Note: the PDK is modified. The flow below ran on ASAP7 with modified .lib files, in which the cells' delays, pin capacitances and power were randomly rescaled. The results are therefore not those of the original ASAP7. The other PDK files (.lef, .gds, wire RC) are unchanged.

**src/rtl/serial_sub_pkg.sv**
```systemverilog
// Shared ALU definitions for the digit-serial subtractor.
//   state_t     : FSM encoding (IDLE=0, BUSY=1, DONE=2)
//   DEF_WIDTH   : default operand width
//   DEF_DIGIT_W : default bits processed per BUSY cycle
//   num_digits  : digits per operation (WIDTH / DIGIT_W)
package serial_sub_pkg;

  typedef enum logic [1:0] {
    IDLE = 2'd0,
    BUSY = 2'd1,
    DONE = 2'd2
  } state_t;

  localparam int unsigned DEF_WIDTH   = 32;
  localparam int unsigned DEF_DIGIT_W = 4;

  function automatic int unsigned num_digits(input int unsigned width,
                                             input int unsigned digit_w);
    return width / digit_w;
  endfunction

endpackage

```
**src/rtl/serial_sub_sub_digit.sv**
```systemverilog
// Combinational DIGIT_W-bit subtract slice: {cout, d} = a_dig + ~b_dig + cin.
//   a_dig : minuend digit
//   b_dig : subtrahend digit
//   cin   : incoming carry (1 = no borrow)
//   d     : difference digit
//   cout  : outgoing carry (0 = borrow)
module sub_digit
  import serial_sub_pkg::*;
#(
  parameter int unsigned DIGIT_W = DEF_DIGIT_W
) (
  input  logic [DIGIT_W-1:0] a_dig,
  input  logic [DIGIT_W-1:0] b_dig,
  input  logic               cin,
  output logic [DIGIT_W-1:0] d,
  output logic               cout
);

  assign {cout, d} = {1'b0, a_dig} + {1'b0, ~b_dig} + {{DIGIT_W{1'b0}}, cin};

endmodule

```
**src/rtl/serial_sub.sv**
```systemverilog
// Digit-serial WIDTH-bit subtractor, diff = a - b, DIGIT_W bits per cycle,
// ripple carry held in a flop between digits. Valid/ready on both sides.
//   clk, rst_n          : clock, async active-low reset
//   in_valid/in_ready   : operand handshake (a, b)
//   out_valid/out_ready : result handshake (diff, borrow, overflow, zero)
//   borrow   : unsigned a < b
//   overflow : signed overflow of a - b
//   zero     : diff == 0
module serial_sub
  import serial_sub_pkg::*;
#(
  parameter int unsigned WIDTH   = DEF_WIDTH,
  parameter int unsigned DIGIT_W = DEF_DIGIT_W
) (
  input  logic             clk,
  input  logic             rst_n,
  input  logic             in_valid,
  output logic             in_ready,
  input  logic [WIDTH-1:0] a,
  input  logic [WIDTH-1:0] b,
  output logic             out_valid,
  input  logic             out_ready,
  output logic [WIDTH-1:0] diff,
  output logic             borrow,
  output logic             overflow,
  output logic             zero
);

  localparam int unsigned N     = num_digits(WIDTH, DIGIT_W);
  localparam int unsigned CNT_W = (N > 1) ? $clog2(N) : 1;
  localparam logic [CNT_W-1:0] LAST_DIGIT = CNT_W'(N - 1);

  if ((WIDTH % DIGIT_W) != 0) begin : g_bad_width
    $error("serial_sub: WIDTH must be a multiple of DIGIT_W");
  end

  state_t             r_state;
  logic [WIDTH-1:0]   r_a;
  logic [WIDTH-1:0]   r_b;
  logic               r_a_msb;
  logic               r_b_msb;
  logic [CNT_W-1:0]   r_cnt;
  logic               r_carry;
  logic [WIDTH-1:0]   r_diff;
  logic               r_borrow;
  logic               r_overflow;
  logic               r_zero;
  logic               r_in_ready;
  logic               r_out_valid;

  logic [DIGIT_W-1:0] w_d;
  logic               w_c;
  logic [WIDTH-1:0]   w_diff_next;

  sub_digit #(.DIGIT_W(DIGIT_W)) u_digit (
    .a_dig (r_a[DIGIT_W-1:0]),
    .b_dig (r_b[DIGIT_W-1:0]),
    .cin   (r_carry),
    .d     (w_d),
    .cout  (w_c)
  );

  // New digit enters at the MSB end; after N shifts diff is fully aligned.
  assign w_diff_next = WIDTH'({w_d, r_diff} >> DIGIT_W);

  always_ff @(posedge clk or negedge rst_n) begin
    if (!rst_n) begin
      r_state     <= IDLE;
      r_a         <= '0;
      r_b         <= '0;
      r_a_msb     <= 1'b0;
      r_b_msb     <= 1'b0;
      r_cnt       <= '0;
      r_carry     <= 1'b1;
      r_diff      <= '0;
      r_borrow    <= 1'b0;
      r_overflow  <= 1'b0;
      r_zero      <= 1'b0;
      r_in_ready  <= 1'b1;
      r_out_valid <= 1'b0;
    end else begin
      case (r_state)
        IDLE: begin
          if (in_valid) begin
            r_a        <= a;
            r_b        <= b;
            r_a_msb    <= a[WIDTH-1];
            r_b_msb    <= b[WIDTH-1];
            r_cnt      <= '0;
            r_carry    <= 1'b1;
            r_in_ready <= 1'b0;
            r_state    <= BUSY;
          end
        end
        BUSY: begin
          r_diff  <= w_diff_next;
          r_carry <= w_c;
          r_a     <= r_a >> DIGIT_W;
          r_b     <= r_b >> DIGIT_W;
          r_cnt   <= r_cnt + CNT_W'(1);
          if (r_cnt == LAST_DIGIT) begin
            // Flags use the final digit's carry and the completed diff directly.
            r_borrow    <= ~w_c;
            r_overflow  <= (r_a_msb != r_b_msb) && (w_diff_next[WIDTH-1] != r_a_msb);
            r_zero      <= (w_diff_next == '0);
            r_out_valid <= 1'b1;
            r_state     <= DONE;
          end
        end
        DONE: begin
          if (out_ready) begin
            r_out_valid <= 1'b0;
            r_in_ready  <= 1'b1;
            r_state     <= IDLE;
          end
        end
        default: begin
          r_out_valid <= 1'b0;
          r_in_ready  <= 1'b1;
          r_state     <= IDLE;
        end
      endcase
    end
  end

  assign in_ready  = r_in_ready;
  assign out_valid = r_out_valid;
  assign diff      = r_diff;
  assign borrow    = r_borrow;
  assign overflow  = r_overflow;
  assign zero      = r_zero;

endmodule

```
**config.mk**
```make
export PLATFORM = asap7
export DESIGN_NAME = serial_sub
export DESIGN_NICKNAME = d
export VERILOG_FILES = /design/src/rtl/serial_sub_pkg.sv /design/src/rtl/serial_sub_sub_digit.sv /design/src/rtl/serial_sub.sv
export SDC_FILE = /design/constraint.sdc
export NUM_CORES = 1
export LEC_CHECK = 0
export BC_NLDM_LIB_FILES = /design/modified/asap7sc7p5t_AO_RVT_FF_nldm_211120.lib /design/modified/asap7sc7p5t_INVBUF_RVT_FF_nldm_220122.lib /design/modified/asap7sc7p5t_OA_RVT_FF_nldm_211120.lib /design/modified/asap7sc7p5t_SIMPLE_RVT_FF_nldm_211120.lib /design/modified/asap7sc7p5t_SEQ_RVT_FF_nldm_220123.lib
export BUFFER_PORTS_ARGS = -buffer_cell BUFx2_ASAP7_75t_R
export CAP_MARGIN = 20
export CELL_PAD_IN_SITES_DETAIL_PLACEMENT = 1
export CELL_PAD_IN_SITES_GLOBAL_PLACEMENT = 1
export CORE_MARGIN = 1.5
export CORE_UTILIZATION = 46
export CORNER = BC
export CTS_CLUSTER_DIAMETER = 50
export DETAILED_ROUTE_END_ITERATION = 8
export PLACE_DENSITY = 0.8
export SETUP_SLACK_MARGIN = 20.0
export SLEW_MARGIN = 20
export SYNTH_ARGS = -nofsm -noshare
export SYNTH_HDL_FRONTEND = slang
export SYNTH_SLANG_ARGS = --single-unit
```
**constraint.sdc**
```tcl
# times in ps, capacitances in fF
create_clock -name clk -period 400 [get_ports clk]
set_clock_uncertainty 5 [all_clocks]
set_input_delay 100 -clock clk [delete_from_list [all_inputs] [get_ports clk]]
set_output_delay 100 -clock clk [all_outputs]
set_load 1 [all_outputs]
```
**asap7_excerpts/config.mk**
```make
# From asap7/config.mk (excerpt)
# A value set with ?= is a default, which the design's own settings replace.
export DONT_USE_CELLS          = *x1p*_ASAP7* *xp*_ASAP7*
export DONT_USE_CELLS          += SDF* ICG*
export PLACE_DENSITY ?= 0.60
export MIN_ROUTING_LAYER       ?= M2
export MIN_CLK_ROUTING_LAYER   ?= M4
export MAX_ROUTING_LAYER       ?= M7
```
**asap7_excerpts/tech.lef**
```lef
# From asap7/lef/asap7_tech_1x_201209.lef (excerpt)
LAYER M2
  TYPE ROUTING ;
  DIRECTION HORIZONTAL ;
  WIDTH 0.018 ;
  PITCH 0.045 0.036 ;
END M2
LAYER M3
  TYPE ROUTING ;
  DIRECTION VERTICAL ;
  PITCH 0.036 ;
  WIDTH 0.018 ;
END M3
LAYER M4
  TYPE ROUTING ;
  DIRECTION HORIZONTAL ;
  PITCH 0.048 ;
  WIDTH 0.024 ;
END M4
LAYER M5
  TYPE ROUTING ;
  DIRECTION VERTICAL ;
  PITCH 0.048 ;
  WIDTH 0.024 ;
END M5
LAYER M6
  TYPE ROUTING ;
  DIRECTION HORIZONTAL ;
  PITCH 0.064 ;
  WIDTH 0.032 ;
END M6
LAYER M7
  TYPE ROUTING ;
  DIRECTION VERTICAL ;
  PITCH 0.064 ;
  WIDTH 0.032 ;
  TYPE ROUTING ;
  DIRECTION VERTICAL ;
END M7
# From asap7/lef/asap7sc7p5t_28_R_1x_220121a.lef (excerpt)
SITE asap7sc7p5t
  CLASS CORE ;
  SIZE 0.054 BY 0.270 ;
END asap7sc7p5t
```
**asap7_excerpts/setRC.tcl**
```tcl
# From asap7/setRC.tcl (excerpt)
# kohm/um and fF/um, for estimates until the routed wires are extracted.
set_layer_rc -layer M2 -resistance 4.62311E-02 -capacitance 1.84542E-01
set_layer_rc -layer M3 -resistance 3.63251E-02 -capacitance 1.53955E-01
set_layer_rc -layer M4 -resistance 2.03083E-02 -capacitance 1.89434E-01
set_layer_rc -layer M5 -resistance 1.93005E-02 -capacitance 1.71593E-01
set_layer_rc -layer M6 -resistance 1.18619E-02 -capacitance 1.76146E-01
set_layer_rc -layer M7 -resistance 1.25311E-02 -capacitance 1.47030E-01
set_wire_rc -signal -resistance 3.23151E-02 -capacitance 1.73323E-01
set_wire_rc -clock -resistance 5.13971E-02 -capacitance 1.44549E-01
```
**asap7_excerpts/modified/cells.lib**
```liberty
/* modified .lib (not the original values) */
/* An excerpt, not the whole library; the values are the modified ones that the flow read. It holds,
   for a selection of cell families, the type with the most total area after synthesis of run 1. It
   also covers part of the worst setup path after synthesis of run 1. Delay tables are given for
   some arcs of that path, cut to the rows and columns near its slews and loads. Where several
   tables fit an arc's edges, the slowest sets its delay; tables that set no delay on this path are
   left out. Further tables are examples, with their first few index points only. All files have the
   units and conditions of the first. Other cells, attributes and tables are omitted. */
/* /design/modified/asap7sc7p5t_AO_RVT_FF_nldm_211120.lib (modified) */
library (asap7sc7p5t_AO_RVT_FF_nldm_211120) {
  delay_model : table_lookup;
  capacitive_load_unit (1,ff);
  leakage_power_unit : "1pW";
  time_unit : "1ps";
  voltage_unit : "1V";
  input_threshold_pct_fall : 50;
  input_threshold_pct_rise : 50;
  nom_voltage : 0.77;
  output_threshold_pct_fall : 50;
  output_threshold_pct_rise : 50;
  slew_lower_threshold_pct_fall : 10;
  slew_lower_threshold_pct_rise : 10;
  slew_upper_threshold_pct_fall : 90;
  slew_upper_threshold_pct_rise : 90;
  lu_table_template (delay_template_7x7_x1) {
    variable_1 : input_net_transition;
    variable_2 : total_output_net_capacitance;
  }
  power_lut_template (power_template_7x7_x1) {
    variable_1 : input_transition_time;
    variable_2 : total_output_net_capacitance;
  }
  cell (AO32x1_ASAP7_75t_R) {
    area : 0.11664;
    pin (Y) {
      direction : output;
      function : "(A1 * A2 * A3) + (B1 * B2)";
      timing () {
        related_pin : "A2";
        timing_sense : positive_unate;
        timing_type : combinational;
        when : "(A1 * A3 * !B1 * !B2)";
        cell_rise (delay_template_7x7_x1) {
          index_1 ("5, 10");
          index_2 ("0.72, 1.44");
          values ( \
            "21.3642, 24.5693", \
            "22.6478, 25.8545" \
          );
        }
      }
    }
    pin (A1) {
      direction : input;
      capacitance : 0.505899;
    }
    pin (A2) {
      direction : input;
      capacitance : 0.427461;
    }
    pin (A3) {
      direction : input;
      capacitance : 0.470878;
    }
    pin (B1) {
      direction : input;
      capacitance : 0.442177;
    }
    pin (B2) {
      direction : input;
      capacitance : 0.403211;
    }
  }
  cell (AOI21x1_ASAP7_75t_R) {
    area : 0.11664;
    leakage_power () {
      value : 128.46;
    }
    pin (Y) {
      direction : output;
      function : "(!A1 * !B) + (!A2 * !B)";
      internal_power () {
        related_pin : "B";
        when : "(!A1 * !A2)";
        rise_power (power_template_7x7_x1) {
          index_1 ("5, 10");
          index_2 ("0.36, 0.72");
          values ( \
            "0.272832, 0.276849", \
            "0.268241, 0.270469" \
          );
        }
      }
    }
    pin (A1) {
      direction : input;
      capacitance : 1.12821;
    }
    pin (A2) {
      direction : input;
      capacitance : 0.991691;
    }
    pin (B) {
      direction : input;
      capacitance : 1.12987;
    }
  }
}
/* /design/modified/asap7sc7p5t_INVBUF_RVT_FF_nldm_220122.lib (modified) */
library (asap7sc7p5t_INVBUF_RVT_FF_nldm_211120) {
  lu_table_template (delay_template_7x7_x1) {
    variable_1 : input_net_transition;
    variable_2 : total_output_net_capacitance;
  }
  cell (BUFx2_ASAP7_75t_R) {
    area : 0.0729;
    leakage_power () {
      value : 105.244;
    }
    pin (Y) {
      direction : output;
      function : "A";
      timing () {
        related_pin : "A";
        timing_sense : positive_unate;
        timing_type : combinational;
        cell_rise (delay_template_7x7_x1) {
          index_1 ("5, 10");
          index_2 ("1.44, 2.88");
          values ( \
            "16.5546, 19.5381", \
            "18.5437, 21.5197" \
          );
        }
      }
    }
    pin (A) {
      direction : input;
      capacitance : 0.600124;
    }
  }
  cell (INVx1_ASAP7_75t_R) {
    area : 0.04374;
    leakage_power () {
      value : 49.9028;
    }
    pin (Y) {
      direction : output;
      function : "!A";
      timing () {
        related_pin : "A";
        timing_sense : negative_unate;
        timing_type : combinational;
        cell_fall (delay_template_7x7_x1) {
          index_1 ("10, 20, 40, 80");
          index_2 ("0.72, 1.44, 2.88, 5.76");
          values ( \
            "8.15639, 10.9527, 15.6902, 24.8049", \
            "10.2691, 14.0211, 19.8153, 29.3239", \
            "12.9044, 17.963, 25.7981, 37.6049", \
            "16.0164, 22.8045, 33.149, 49.1651" \
          );
        }
      }
    }
    pin (A) {
      direction : input;
      capacitance : 0.464927;
    }
  }
}
/* /design/modified/asap7sc7p5t_OA_RVT_FF_nldm_211120.lib (modified) */
library (asap7sc7p5t_OA_RVT_FF_nldm_211120) {
  lu_table_template (delay_template_7x7_x1) {
    variable_1 : input_net_transition;
    variable_2 : total_output_net_capacitance;
  }
  cell (OA211x2_ASAP7_75t_R) {
    area : 0.11664;
    leakage_power () {
      value : 173.595;
    }
    pin (Y) {
      direction : output;
      function : "(A1 * B * C) + (A2 * B * C)";
      timing () {
        related_pin : "A1";
        timing_sense : positive_unate;
        timing_type : combinational;
        cell_rise (delay_template_7x7_x1) {
          index_1 ("5, 10, 20");
          index_2 ("1.44, 2.88");
          values ( \
            "22.65, 26.0249", \
            "24.3111, 27.574", \
            "27.5092, 30.8513" \
          );
        }
      }
    }
    pin (A1) {
      direction : input;
      capacitance : 0.568224;
    }
    pin (A2) {
      direction : input;
      capacitance : 0.59894;
    }
    pin (B) {
      direction : input;
      capacitance : 0.458868;
    }
    pin (C) {
      direction : input;
      capacitance : 0.469624;
    }
  }
}
/* /design/modified/asap7sc7p5t_SIMPLE_RVT_FF_nldm_211120.lib (modified) */
library (asap7sc7p5t_SIMPLE_RVT_FF_nldm_250407) {
  lu_table_template (delay_template_7x7) {
    variable_1 : input_net_transition;
    variable_2 : total_output_net_capacitance;
  }
  power_lut_template (power_template_7x7) {
    variable_1 : input_transition_time;
    variable_2 : total_output_net_capacitance;
  }
  cell (AND4x1_ASAP7_75t_R) {
    area : 0.10206;
    cell_leakage_power : 60.849;
    leakage_power () {
      value : 60.849;
    }
    pin (Y) {
      direction : output;
      function : "(A * B * C * D)";
    }
    pin (A) {
      direction : input;
      capacitance : 0.506344;
    }
    pin (B) {
      direction : input;
      capacitance : 0.472671;
    }
    pin (C) {
      direction : input;
      capacitance : 0.471325;
    }
    pin (D) {
      direction : input;
      capacitance : 0.485143;
    }
  }
  cell (AND5x1_ASAP7_75t_R) {
    area : 0.11664;
    pin (Y) {
      direction : output;
      function : "(A * B * C * D * E)";
      timing () {
        related_pin : "D";
        timing_sense : positive_unate;
        timing_type : combinational;
        cell_rise (delay_template_7x7) {
          index_1 ("5, 10");
          index_2 ("5.76, 11.52");
          values ( \
            "39.485, 54.1291", \
            "40.1881, 54.8465" \
          );
        }
      }
    }
    pin (A) {
      direction : input;
      capacitance : 0.435651;
    }
    pin (B) {
      direction : input;
      capacitance : 0.4012;
    }
    pin (C) {
      direction : input;
      capacitance : 0.400112;
    }
    pin (D) {
      direction : input;
      capacitance : 0.399864;
    }
    pin (E) {
      direction : input;
      capacitance : 0.431512;
    }
  }
  cell (FAx1_ASAP7_75t_R) {
    area : 0.20412;
    cell_leakage_power : 234.142;
    leakage_power () {
      value : 234.142;
    }
    pin (CON) {
      direction : output;
      function : "(!A * !B) + (!A * !CI) + (!B * !CI)";
      timing () {
        related_pin : "B";
        timing_sense : negative_unate;
        timing_type : combinational;
        when : "(!A * CI)";
        cell_rise (delay_template_7x7) {
          index_1 ("20, 40");
          index_2 ("1.44, 2.88");
          values ( \
            "25.4724, 33.8215", \
            "32.0045, 40.6903" \
          );
        }
      }
    }
    pin (SN) {
      direction : output;
      function : "(A * B * !CI) + (A * !B * CI) + (!A * B * CI) + (!A * !B * !CI)";
    }
    pin (A) {
      direction : input;
      capacitance : 1.65506;
    }
    pin (B) {
      direction : input;
      capacitance : 1.816;
    }
    pin (CI) {
      direction : input;
      capacitance : 1.33754;
    }
  }
  cell (NAND2x1_ASAP7_75t_R) {
    area : 0.08748;
    cell_leakage_power : 78.1344;
    leakage_power () {
      value : 78.1344;
    }
    pin (Y) {
      direction : output;
      function : "(!A) + (!B)";
      timing () {
        related_pin : "A";
        timing_sense : negative_unate;
        timing_type : combinational;
        cell_rise (delay_template_7x7) {
          index_1 ("5, 10");
          index_2 ("0.72, 1.44");
          values ( \
            "10.6243, 13.3674", \
            "12.8698, 15.6292" \
          );
        }
      }
    }
    pin (A) {
      direction : input;
      capacitance : 1.13293;
    }
    pin (B) {
      direction : input;
      capacitance : 1.13458;
    }
  }
  cell (NOR2x1_ASAP7_75t_R) {
    area : 0.08748;
    cell_leakage_power : 58.7173;
    leakage_power () {
      value : 58.7173;
    }
    pin (Y) {
      direction : output;
      function : "(!A * !B)";
      timing () {
        related_pin : "A";
        timing_sense : negative_unate;
        timing_type : combinational;
        cell_rise (delay_template_7x7) {
          index_1 ("40, 80");
          index_2 ("0.72, 1.44");
          values ( \
            "11.5843, 14.4196", \
            "14.0185, 17.8109" \
          );
        }
      }
    }
    pin (A) {
      direction : input;
      capacitance : 0.81708;
    }
    pin (B) {
      direction : input;
      capacitance : 0.828143;
    }
  }
  cell (OR3x1_ASAP7_75t_R) {
    area : 0.08748;
    cell_leakage_power : 116.491;
    leakage_power () {
      value : 116.491;
    }
    pin (Y) {
      direction : output;
      function : "(A) + (B) + (C)";
      timing () {
        related_pin : "A";
        timing_sense : positive_unate;
        timing_type : combinational;
        cell_rise (delay_template_7x7) {
          index_1 ("5, 10, 20");
          index_2 ("0.72, 1.44, 2.88");
          values ( \
            "7.48915, 9.04958, 11.9743", \
            "8.54415, 10.1066, 13.037", \
            "9.9852, 11.5701, 14.5406" \
          );
        }
      }
      internal_power () {
        related_pin : "C";
        rise_power (power_template_7x7) {
          index_1 ("5, 10, 20");
          index_2 ("0.72, 1.44");
          values ( \
            "0.242229, 0.250156", \
            "0.236199, 0.242502", \
            "0.230543, 0.236179" \
          );
        }
      }
    }
    pin (A) {
      direction : input;
      capacitance : 0.601399;
    }
    pin (B) {
      direction : input;
      capacitance : 0.564132;
    }
    pin (C) {
      direction : input;
      capacitance : 0.594567;
    }
  }
  cell (TIEHIx1_ASAP7_75t_R) {
    area : 0.04374;
    cell_leakage_power : 1.52213;
    leakage_power () {
      value : 1.52213;
    }
    pin (H) {
      direction : output;
      function : "1";
    }
  }
  cell (XNOR2x2_ASAP7_75t_R) {
    area : 0.16038;
    cell_leakage_power : 222.286;
    leakage_power () {
      value : 222.286;
    }
    pin (Y) {
      direction : output;
      function : "(A * B) + (!A * !B)";
      timing () {
        related_pin : "A";
        timing_sense : non_unate;
        timing_type : combinational;
        cell_rise (delay_template_7x7) {
          index_1 ("5, 10, 20");
          index_2 ("1.44, 2.88");
          values ( \
            "29.6515, 32.8939", \
            "31.3037, 34.5538", \
            "34.1954, 37.4414" \
          );
        }
      }
    }
    pin (A) {
      direction : input;
      capacitance : 0.735923;
    }
    pin (B) {
      direction : input;
      capacitance : 0.689751;
    }
  }
}
/* /design/modified/asap7sc7p5t_SEQ_RVT_FF_nldm_220123.lib (modified) */
library (asap7sc7p5t_SEQ_RVT_FF_nldm_220123) {
  lu_table_template (delay_template_7x7) {
    variable_1 : input_net_transition;
    variable_2 : total_output_net_capacitance;
  }
  power_lut_template (passive_power_template_7x1) {
    variable_1 : input_transition_time;
  }
  cell (DFFASRHQNx1_ASAP7_75t_R) {
    area : 0.37908;
    leakage_power () {
      value : 207.831;
    }
    pin (QN) {
      direction : output;
      function : "IQN";
      timing () {
        related_pin : "CLK";
        timing_sense : non_unate;
        timing_type : rising_edge;
        cell_rise (delay_template_7x7) {
          index_1 ("5, 10");
          index_2 ("0.72, 1.44, 2.88");
          values ( \
            "53.1992, 58.2852, 66.6798", \
            "55.381, 60.4814, 68.8801" \
          );
        }
      }
    }
    pin (CLK) {
      direction : input;
      capacitance : 0.457868;
      internal_power () {
        when : "(!D * !RESETN * !SETN * !QN)";
        rise_power (passive_power_template_7x1) {
          index_1 ("5, 10");
          values ( \
            "0.31443, 0.30988" \
          );
        }
      }
    }
    pin (D) {
      direction : input;
      capacitance : 0.56732;
    }
    pin (RESETN) {
      direction : input;
      capacitance : 0.730647;
    }
    pin (SETN) {
      direction : input;
      capacitance : 1.05966;
    }
    ff (IQN,IQNN) {
      clear : "!SETN";
      clocked_on : "CLK";
      next_state : "!D";
      preset : "!RESETN";
    }
  }
}
```
# results with the modified .lib
# Cells and area after synthesis of run 1, for the excerpt's cell types
# synth_cells_by_type
lib_cell,n,total_area_um2
DFFASRHQNx1,109,41.320
OR3x1,86,7.523
AOI21x1,55,6.415
OA211x2,55,6.415
INVx1,111,4.855
BUFx2,35,2.552
NAND2x1,8,0.700
AND4x1,6,0.612
FAx1,3,0.612
NOR2x1,5,0.437
AO32x1,3,0.350
XNOR2x2,2,0.321
AND5x1,2,0.233
TIEHIx1,1,0.044
other types (12),80,8.602
total,561,80.992

# Worst setup path after synthesis of run 1, arc by arc
# No wires, ideal clock.
# synth_path_start
path_type,reg2reg
launch_clock_arrival_ps,0.0
# synth_path_arcs
lib_cell,pins,edges,input_slew_ps,load_fF,cell_delay_ps,t_out_ps
DFFASRHQNx1,CLK->QN,rise->rise,0.0,1.58,56.9,56.9
INVx1,A->Y,rise->fall,27.8,1.82,17.3,74.2
FAx1,B->CON,fall->rise,21.2,1.80,28.0,102.1
INVx1,A->Y,rise->fall,44.8,0.87,14.4,116.5
MAJx2,C->Y,fall->fall,18.5,0.87,24.1,140.6
MAJx2,C->Y,fall->fall,8.9,1.34,22.4,163.0
FAx1,CI->SN,fall->fall,10.2,2.62,56.9,219.9
NOR2x1,A->Y,fall->rise,51.1,0.47,11.2,231.1
AND4x1,C->Y,rise->rise,12.3,0.40,19.3,250.4
AND5x1,D->Y,rise->rise,8.4,0.43,26.4,276.8
AO32x1,A2->Y,rise->rise,9.8,0.57,21.9,298.7
# synth_path_end
t_arrival_ps,298.7
required_time_ps,373.2
path_slack_ps,74.5

# results with the modified .lib
==> flow_metrics.py, run 1 <==
metrics = {
    "sta": {
        "finalHoldViolCount": 0,
        "max_freq_ghz": 2.83,
        "finalSetupViolCount": 0,
        "max_slew_margin_pct": 31.5,
        "slew_violations": 0,
        "fin_tns_setup_ps": 0,
        "worst_pin_slew_ps": 219,
        "rsz0062_at_grt": "no",
        "setup_slack_ps": 46.1,
        "fin_crit_sh_pct": 88.5,
        "fin_crit_ps": 354,
    },
    "synth": {
        "yosysTopAreaCell": "DFFASRHQNx1",
        "synth_comb_area_leader": "compound AO/OA/AOI/OAI gates",
        "synth_async_sr_flop_share_pct": 100,
        "ys_seq_area_share_pct": 51.0,
        "syn_area_sq_um": 81.0,
        "ys_warn_count": 1,
        "yosys-top-cells-count": "111 x INVx1, 109 x DFFASRHQNx1, 86 x OR3x1",
        "ys_seq_elements": 109,
        "synthAdderAreaFrac_pct": 1.08,
        "synth-simple-area-share_pct": 12.7,
        "synth_xor_area_share_pct": 0.396,
        "ys_top_cells_by_area": "DFFASRHQNx1 51%, OR3x1 9.3%, AOI21x1 7.9%, OA211x2 7.9%, INVx1 6.0%",
        "synth_compound_area_share_pct": 23.9,
        "synth_top_area_share_pct": 51.0,
        "synthFlopType": "DFFASRHQNx1",
        "synth_cell_types": 26,
        "yosysMostFrequentCell": "INVx1",
        "avgSynthCellArea_sq_um": 0.144,
        "syn_inst": 561,
    },
    "clock_tree": {
        "cts_root_buf": "BUFx4",
        "cts.clk_slew.worst_paths_ps": 27,
        "clkSinkCount": 109,
        "cts_buffers": 9,
        "cts_resized": 0,
        "cts_buffer_depth": 2,
        "cts_hold_buf": 0,
        "cts_setup_buffers": 0,
        "cts_htree_levels": 3,
        "cts_tree": "built",
        "insertion_delay_ps": 65,
    },
    "power": {
        "p_per_area_nw_per_um2": 21800,
        "vdd_drop_max_mv": 7.55,
        "leakage_nw": 56.1,
    },
    "detailed_routing": {
        "drt_iter0_drc": 191,
        "wirelength_mm": 1.79,
        "ant_nets": 0,
        "dr_wl_m3_um": 901,
        "wl_m2_um": 675,
        "viasPerCell": 6.96,
        "dr_total_vias": 5914,
        "routedWlPerCell_um": 2.10,
        "dr.pass1.iters": 3,
        "dr_wl_m4_um": 134,
        "post-route-drc-count": 0,
    },
    "cells_and_area": {
        "areaGrowthSynthToFinish_pct": 16.9,
        "drive_gt1_share_pct": 30.1,
        "antenna_cells": 0,
        "num-nets-final": 820,
        "fillers": 1238,
    },
    "floorplanning": {
        "die_y_um": 16.3,
        "core_sq_um": 171,
        "io_pins": 105,
        "die_w_um": 16.3,
        "design.die.area_sq_um": 265,
        "initial_core_util_pct": 47.2,
        "rows": 48,
    },
    "setup_path": {
        "critPathLaunchType": "flop",
        "timing.critical_path.cells": "INVx1 > FAx1 > INVx1 > MAJx2 > MAJx2 > FAx1 > NOR2x1 > AND4x1 > AND5x1 > AO32x1",
        "worst_path_max_delay_cell": "DFFASRHQNx1",
        "worstPathRequired_ps": 443,
        "cp_data_arrival_time_ps": 397,
        "crit_path_end_kind": "flop",
        "cp_max_fo": 4,
        "critPathKind": "reg -> reg",
        "critPathMaxStageDelay_ps": 69,
    },
    "job": {
        "cap_violations": 0,
    },
    "place": {
        "io_buffers": 104,
        "dp_hpwl_mm": 1.25,
        "routabilityCongestion": 0.547,
        "pre_cts_slack_ps": 51.5,
    },
    "grt": {
        "track_usage_pct": 8.41,
        "globalRouteOverflowTotal": 0,
        "grt_first_pass_wirelength_mm": 2.91,
        "grt_pass1_vias": 5649,
        "grt_start_max_net_pins": 89,
    },
    "min_path": {
        "min_path_type": "in -> async",
    },
    "outcome": {
        "outcome": "complete, no violations",
    },
}
metal layers:
layer | track usage, % | part of all wire, %
M2 | 19.1 | 38
M3 | 16.9 | 50
M4 | 2.18 | 7.5
M5 | 2.84 | 4.3
M6 | 0 | 0
M7 | 0 | 0
per-stage QoR:
step	hold slack (ps)	utilization, %	std cells	cell area (sq um)	total power, mW
6_report	28.0	55.2	850	94.7	2.06
5_1_grt	27.8	55.2	850	94.7	2.16
4_1_cts	32.0	55.2	850	94.7	2.07
3_5_place_dp	49.2	54.4	834	93.2	1.90
3_3_place_gp	49.1	54.4	834	93.2	1.88
2_1_floorplan	47.0	-	669	85.7	1.74
critical path, delay by kind of cell (launching register included):
| kind | cells | cell delay, ps |
|---|---|---|
| adder cells (fa/ha/maj) | 4 | 144 |
| flip-flops | 1 | 69 |
| AND/OR/NAND/NOR | 3 | 60 |
| buffers and inverters | 2 | 36 |
| AO/OA/AOI/OAI | 1 | 23 |
final timing paths:
| check | from | to | slack [ps] | cells after the start |
|---|---|---|---|---|
| setup / recovery | r_b[0] | zero | 46 | 10 |
| hold / removal | rst_n | diff[1] | 28 | 1 |
| setup reg to reg | r_b[0] | zero | 46 | 10 |
| hold reg to reg | r_a[31] | r_a[31] | 49 | 1 |
| max in group asynchronous | rst_n | r_b[17] | 250 | 2 |
| min in group clk | a[29] | r_a[29] | 37 | 2 |
flip-flops by register name, summed over array words and instances (netlist names):
register   count
borrow         1
diff          32
in_ready       1
out_valid      1
overflow       1
r_a           32
r_a_msb        1
r_b           32
r_b_msb        1
r_carry        1
r_cnt          3
r_state        2
zero           1
area by class of cell:
| cell class | instances | area [sq um] | share of cell area, % |
|---|---|---|---|
| Sequential cell | 109 | 41.3 | 43.6 |
| Timing Repair Buffer | 113 | 8.44 | 8.91 |
| Multi-Input combinational cell | 295 | 30.9 | 32.6 |
| Inverter | 112 | 5.02 | 5.30 |
| Clock buffer | 10 | 1.06 | 1.12 |
| Tie cell | 109 | 4.77 | 5.03 |
| Clock inverter | 6 | 0.408 | 0.431 |
| Tap cell | 96 | 2.80 | 2.96 |
cells by family (layout without fill, tap and decap cells):
logic type,Yosys count,after routing
compound gates,172,172
xor+xnor,2,2
fa+ha+maj,5,5
buf+inv,156,241
flops,109,109
other cells,1,109
simple gates,116,116
power by group:
part           internal, mW  switching, mW
Clock                0.0496          0.127
Sequential            0.669          0.139
Combinational         0.491          0.588
Total                  1.21          0.854
cells in the final DEF (no fill, tap or decap), drive strengths merged:
cell type	instances
AND2	2
AO22	6
AND3	6
AND4	6
DFFASRHQN	109
INV	118
NOR2	5
AOI21	55
XNOR2	2
OR3	86
AOI22	1
AND5	2
MAJ	2
BUF	123
OR4	1
TIEHI	109
AO21	10
OAI21	7
FA	3
OA21	35
OA211	55
AO32	3
NAND2	8
(Power assumes the default switching activity.)
==> run 2, diff against run 1 <==
--- a/config.mk
+++ b/config.mk
@@ -5,6 +5,7 @@
 export SDC_FILE = /design/constraint.sdc
 export NUM_CORES = 1
 export LEC_CHECK = 0
+export ABC_AREA = 1
 export BC_NLDM_LIB_FILES = /design/modified/asap7sc7p5t_AO_RVT_FF_nldm_211120.lib /design/modified/asap7sc7p5t_INVBUF_RVT_FF_nldm_220122.lib /design/modified/asap7sc7p5t_OA_RVT_FF_nldm_211120.lib /design/modified/asap7sc7p5t_SIMPLE_RVT_FF_nldm_211120.lib /design/modified/asap7sc7p5t_SEQ_RVT_FF_nldm_220123.lib
 export BUFFER_PORTS_ARGS = -buffer_cell BUFx2_ASAP7_75t_R
 export CAP_MARGIN = 20
@@ -15,6 +16,7 @@
 export CORNER = BC
 export CTS_CLUSTER_DIAMETER = 50
 export DETAILED_ROUTE_END_ITERATION = 8
+export GPL_TIMING_DRIVEN = 0
 export PLACE_DENSITY = 0.8
 export SETUP_SLACK_MARGIN = 20.0
 export SLEW_MARGIN = 20
# results with the modified .lib
==> run 2 against run 1 <==
Compared with the run above: hold slack better by 3.3 ps; first-iteration DRC count down 49%; sequential share of layout area down 2.0 points; synthesized cell count up 2.3%; largest power group unchanged; final area up 4.9%; cell count up 5.6%; critical path depth unchanged; critical endpoint is now overflow.
==> flow_metrics.py, run 2 <==
metrics = {
    "setup_path": {
        "critPathLaunchType": "flop",
        "critPathMaxStageDelay_ps": 85,
        "crit_path_end_kind": "flop",
        "path_delay_family": "adder cells",
        "cp_num_buf_inv": 2,
        "critPathKind": "reg -> reg",
        "worst_path_max_delay_cell": "FAx1",
        "cp_max_fo": 4,
        "timing.critical_path.cells": "INVx1 > FAx1 > OAI21x1 > AO21x1 > FAx1 > INVx1 > AND3x1 > NOR2x1 > NOR2x1 > AO21x1",
        "worstPathRequired_ps": 442,
        "cp_data_arrival_time_ps": 381,
    },
    "job": {
        "cap_violations": 0,
    },
    "clock_tree": {
        "cts.clk_slew.worst_paths_ps": 25,
        "cts_buffer_depth": 2,
        "cts_root_buf": "BUFx4",
        "cts_hold_buf": 0,
        "cts_tree": "built",
        "insertion_delay_ps": 64,
        "clkSinkCount": 109,
        "cts_resized": 0,
        "cts_buffers": 9,
        "cts_htree_levels": 3,
        "cts_setup_buffers": 0,
    },
    "synth": {
        "syn_area_sq_um": 82.5,
        "yosysTopAreaCell": "DFFASRHQNx1",
        "ys_seq_area_share_pct": 50.1,
        "avgSynthCellArea_sq_um": 0.144,
        "yosys-top-cells-count": "109 x DFFASRHQNx1, 99 x NOR2x1, 78 x AO21x1",
        "synth_async_sr_flop_share_pct": 100,
        "ys_seq_elements": 109,
        "ys_top_cells_by_area": "DFFASRHQNx1 50%, NOR2x1 11%, AO21x1 8.3%, NAND2x1 6.8%, OA21x2 6.2%",
        "syn_inst": 574,
        "synth_cell_types": 27,
        "synth_top_area_share_pct": 50.1,
        "ys_warn_count": 1,
        "yosysMostFrequentCell": "DFFASRHQNx1",
        "synthFlopType": "DFFASRHQNx1",
    },
    "power": {
        "p_switching_uw": 853,
        "p_per_area_nw_per_um2": 20200,
        "p_sw_share_pct": 42.4,
        "leakage_nw": 57.8,
        "vdd_drop_max_mv": 4.53,
        "internal_power_mw": 1.16,
        "power_mw": 2.01,
        "p_seq_share_pct": 39.0,
        "clkPwrFrac_pct": 7.7,
        "combinationalPowerShare_pct": 53.3,
    },
    "grt": {
        "grt_first_pass_wirelength_mm": 2.95,
        "globalRouteOverflowTotal": 0,
        "track_usage_pct": 8.51,
        "grt_pass1_vias": 5810,
        "grt_start_max_net_pins": 52,
    },
    "sta": {
        "fin_crit_sh_pct": 84.6,
        "slew_violations": 0,
        "fin_tns_setup_ps": 0,
        "worst_pin_slew_ps": 112,
        "fin_crit_ps": 338,
        "finalHoldViolCount": 0,
        "finalSetupViolCount": 0,
        "max_slew_margin_pct": 65.1,
        "max_freq_ghz": 2.95,
        "rsz0062_at_grt": "no",
    },
    "cells_and_area": {
        "final_core_util_pct": 56.3,
        "layout_common_cells": "117 x BUFx2, 109 x DFFASRHQNx1, 109 x TIEHIx1",
        "antenna_cells": 0,
        "areaGrowthSynthToFinish_pct": 20.5,
        "num-nets-final": 870,
        "drive_gt1_share_pct": 31.6,
        "layout_commonest_cell": "BUFx2",
        "fillers": 1304,
    },
    "floorplanning": {
        "die_y_um": 16.4,
        "io_pins": 105,
        "rows": 49,
        "die_w_um": 16.4,
        "design.die.area_sq_um": 269,
        "core_sq_um": 176,
        "initial_core_util_pct": 46.7,
    },
    "place": {
        "io_buffers": 104,
        "dp_hpwl_mm": 1.44,
        "routabilityCongestion": 0.549,
    },
    "detailed_routing": {
        "wirelength_mm": 1.86,
        "post-route-drc-count": 0,
        "drt_iter0_drc": 98,
        "viasPerCell": 6.46,
        "dr.pass1.iters": 4,
        "routedWlPerCell_um": 2.07,
        "ant_nets": 0,
        "dr_total_vias": 5797,
    },
    "outcome": {
        "outcome": "complete, no violations",
    },
    "min_path": {
        "min_path_type": "in -> async",
    },
}
==> run 2: cell count changes after synthesis, moves of 15 or more <==
cell,delta
AO21x2,+30
OA21x2,+15
OR3x1,-84
NAND2x1,+56
OA211x2,-55
INVx1,-53
NOR2x1,+94
AOI21x1,-52
BUFx2,-21
AO21x1,+68
==> run 2: final timing paths <==
path | startpoint | end | slack [ps] | depth (start not counted)
min reg2reg | out_valid | out_valid | 49 | 1
max | r_b[0] | overflow | 62 | 10
min in group clk | out_ready | r_state[1] | 32 | 2
max reg2reg | r_b[0] | overflow | 62 | 10
max in group asynchronous | rst_n | in_ready | 237 | 3
min | rst_n | diff[2] | 31 | 1
==> run 2: layout make-up <==
class / count / area, sq um / share of cell area [%]
buffer: 33 / 3.56 / 3.58
multi-input combinational: 369 / 34.7 / 34.9
timing repair buffer: 106 / 8.25 / 8.31
clock buffer: 9 / 0.919 / 0.925
tap: 98 / 2.86 / 2.88
clock inverter: 3 / 0.131 / 0.132
tie: 109 / 4.77 / 4.80
inverter: 62 / 2.83 / 2.85
sequential: 109 / 41.3 / 41.6
==> run 2: kinds of logic after synthesis <==
group	share of synthesized area, %
adder cells (fa/ha/maj)	0.743
AND/OR/NAND/NOR	20.8
XOR/XNOR	0.194
other	0.0530
AO/OA/AOI/OAI	20.4
flip-flops	50.1
buffers and inverters	7.74
==> run 2: power groups by stage <==
stage | sequential [mW] | clock, mW | combinational (mW)
3_3_place_gp | 0.795 | 0 | 1.05
2_1_floorplan | 0.776 | 0 | 0.880
3_5_place_dp | 0.797 | 0 | 1.08
4_1_cts | 0.786 | 0.158 | 1.08
6_report | 0.785 | 0.154 | 1.07
5_1_grt | 0.798 | 0.169 | 1.14
==> run 2: metrics by stage <==
stage                     setup WS (ps)  cells  hold slack [ps]  instance area [sq um]
final                              61.6    898             31.3                   99.3
after CTS                          54.1    898             30.0                   99.3
after global routing               43.0    898             28.5                   99.3
after global placement             40.9    884             48.2                   97.6
after detailed placement           59.1    886             49.0                   98.3
after floorplan                     110    682             46.4                   87.2
==> run 2: per-layer routing <==
metal,GRT usage [%],vias up,wire length [um]
M7,0,-,0
M6,0,0,0
M2,18.7,3277,701
M3,18.0,309,940
M1,-,2157,-
M5,2.45,0,62
M4,2.22,54,153
==> run 2: worst reg2reg max path, delay by kind of cell, from the launching register on <==
kind            cells  stage delay (ps)
compound gates      3               56
fa+ha+maj           2              120
buf+inv             2               41
flops               1               66
simple gates        3               35
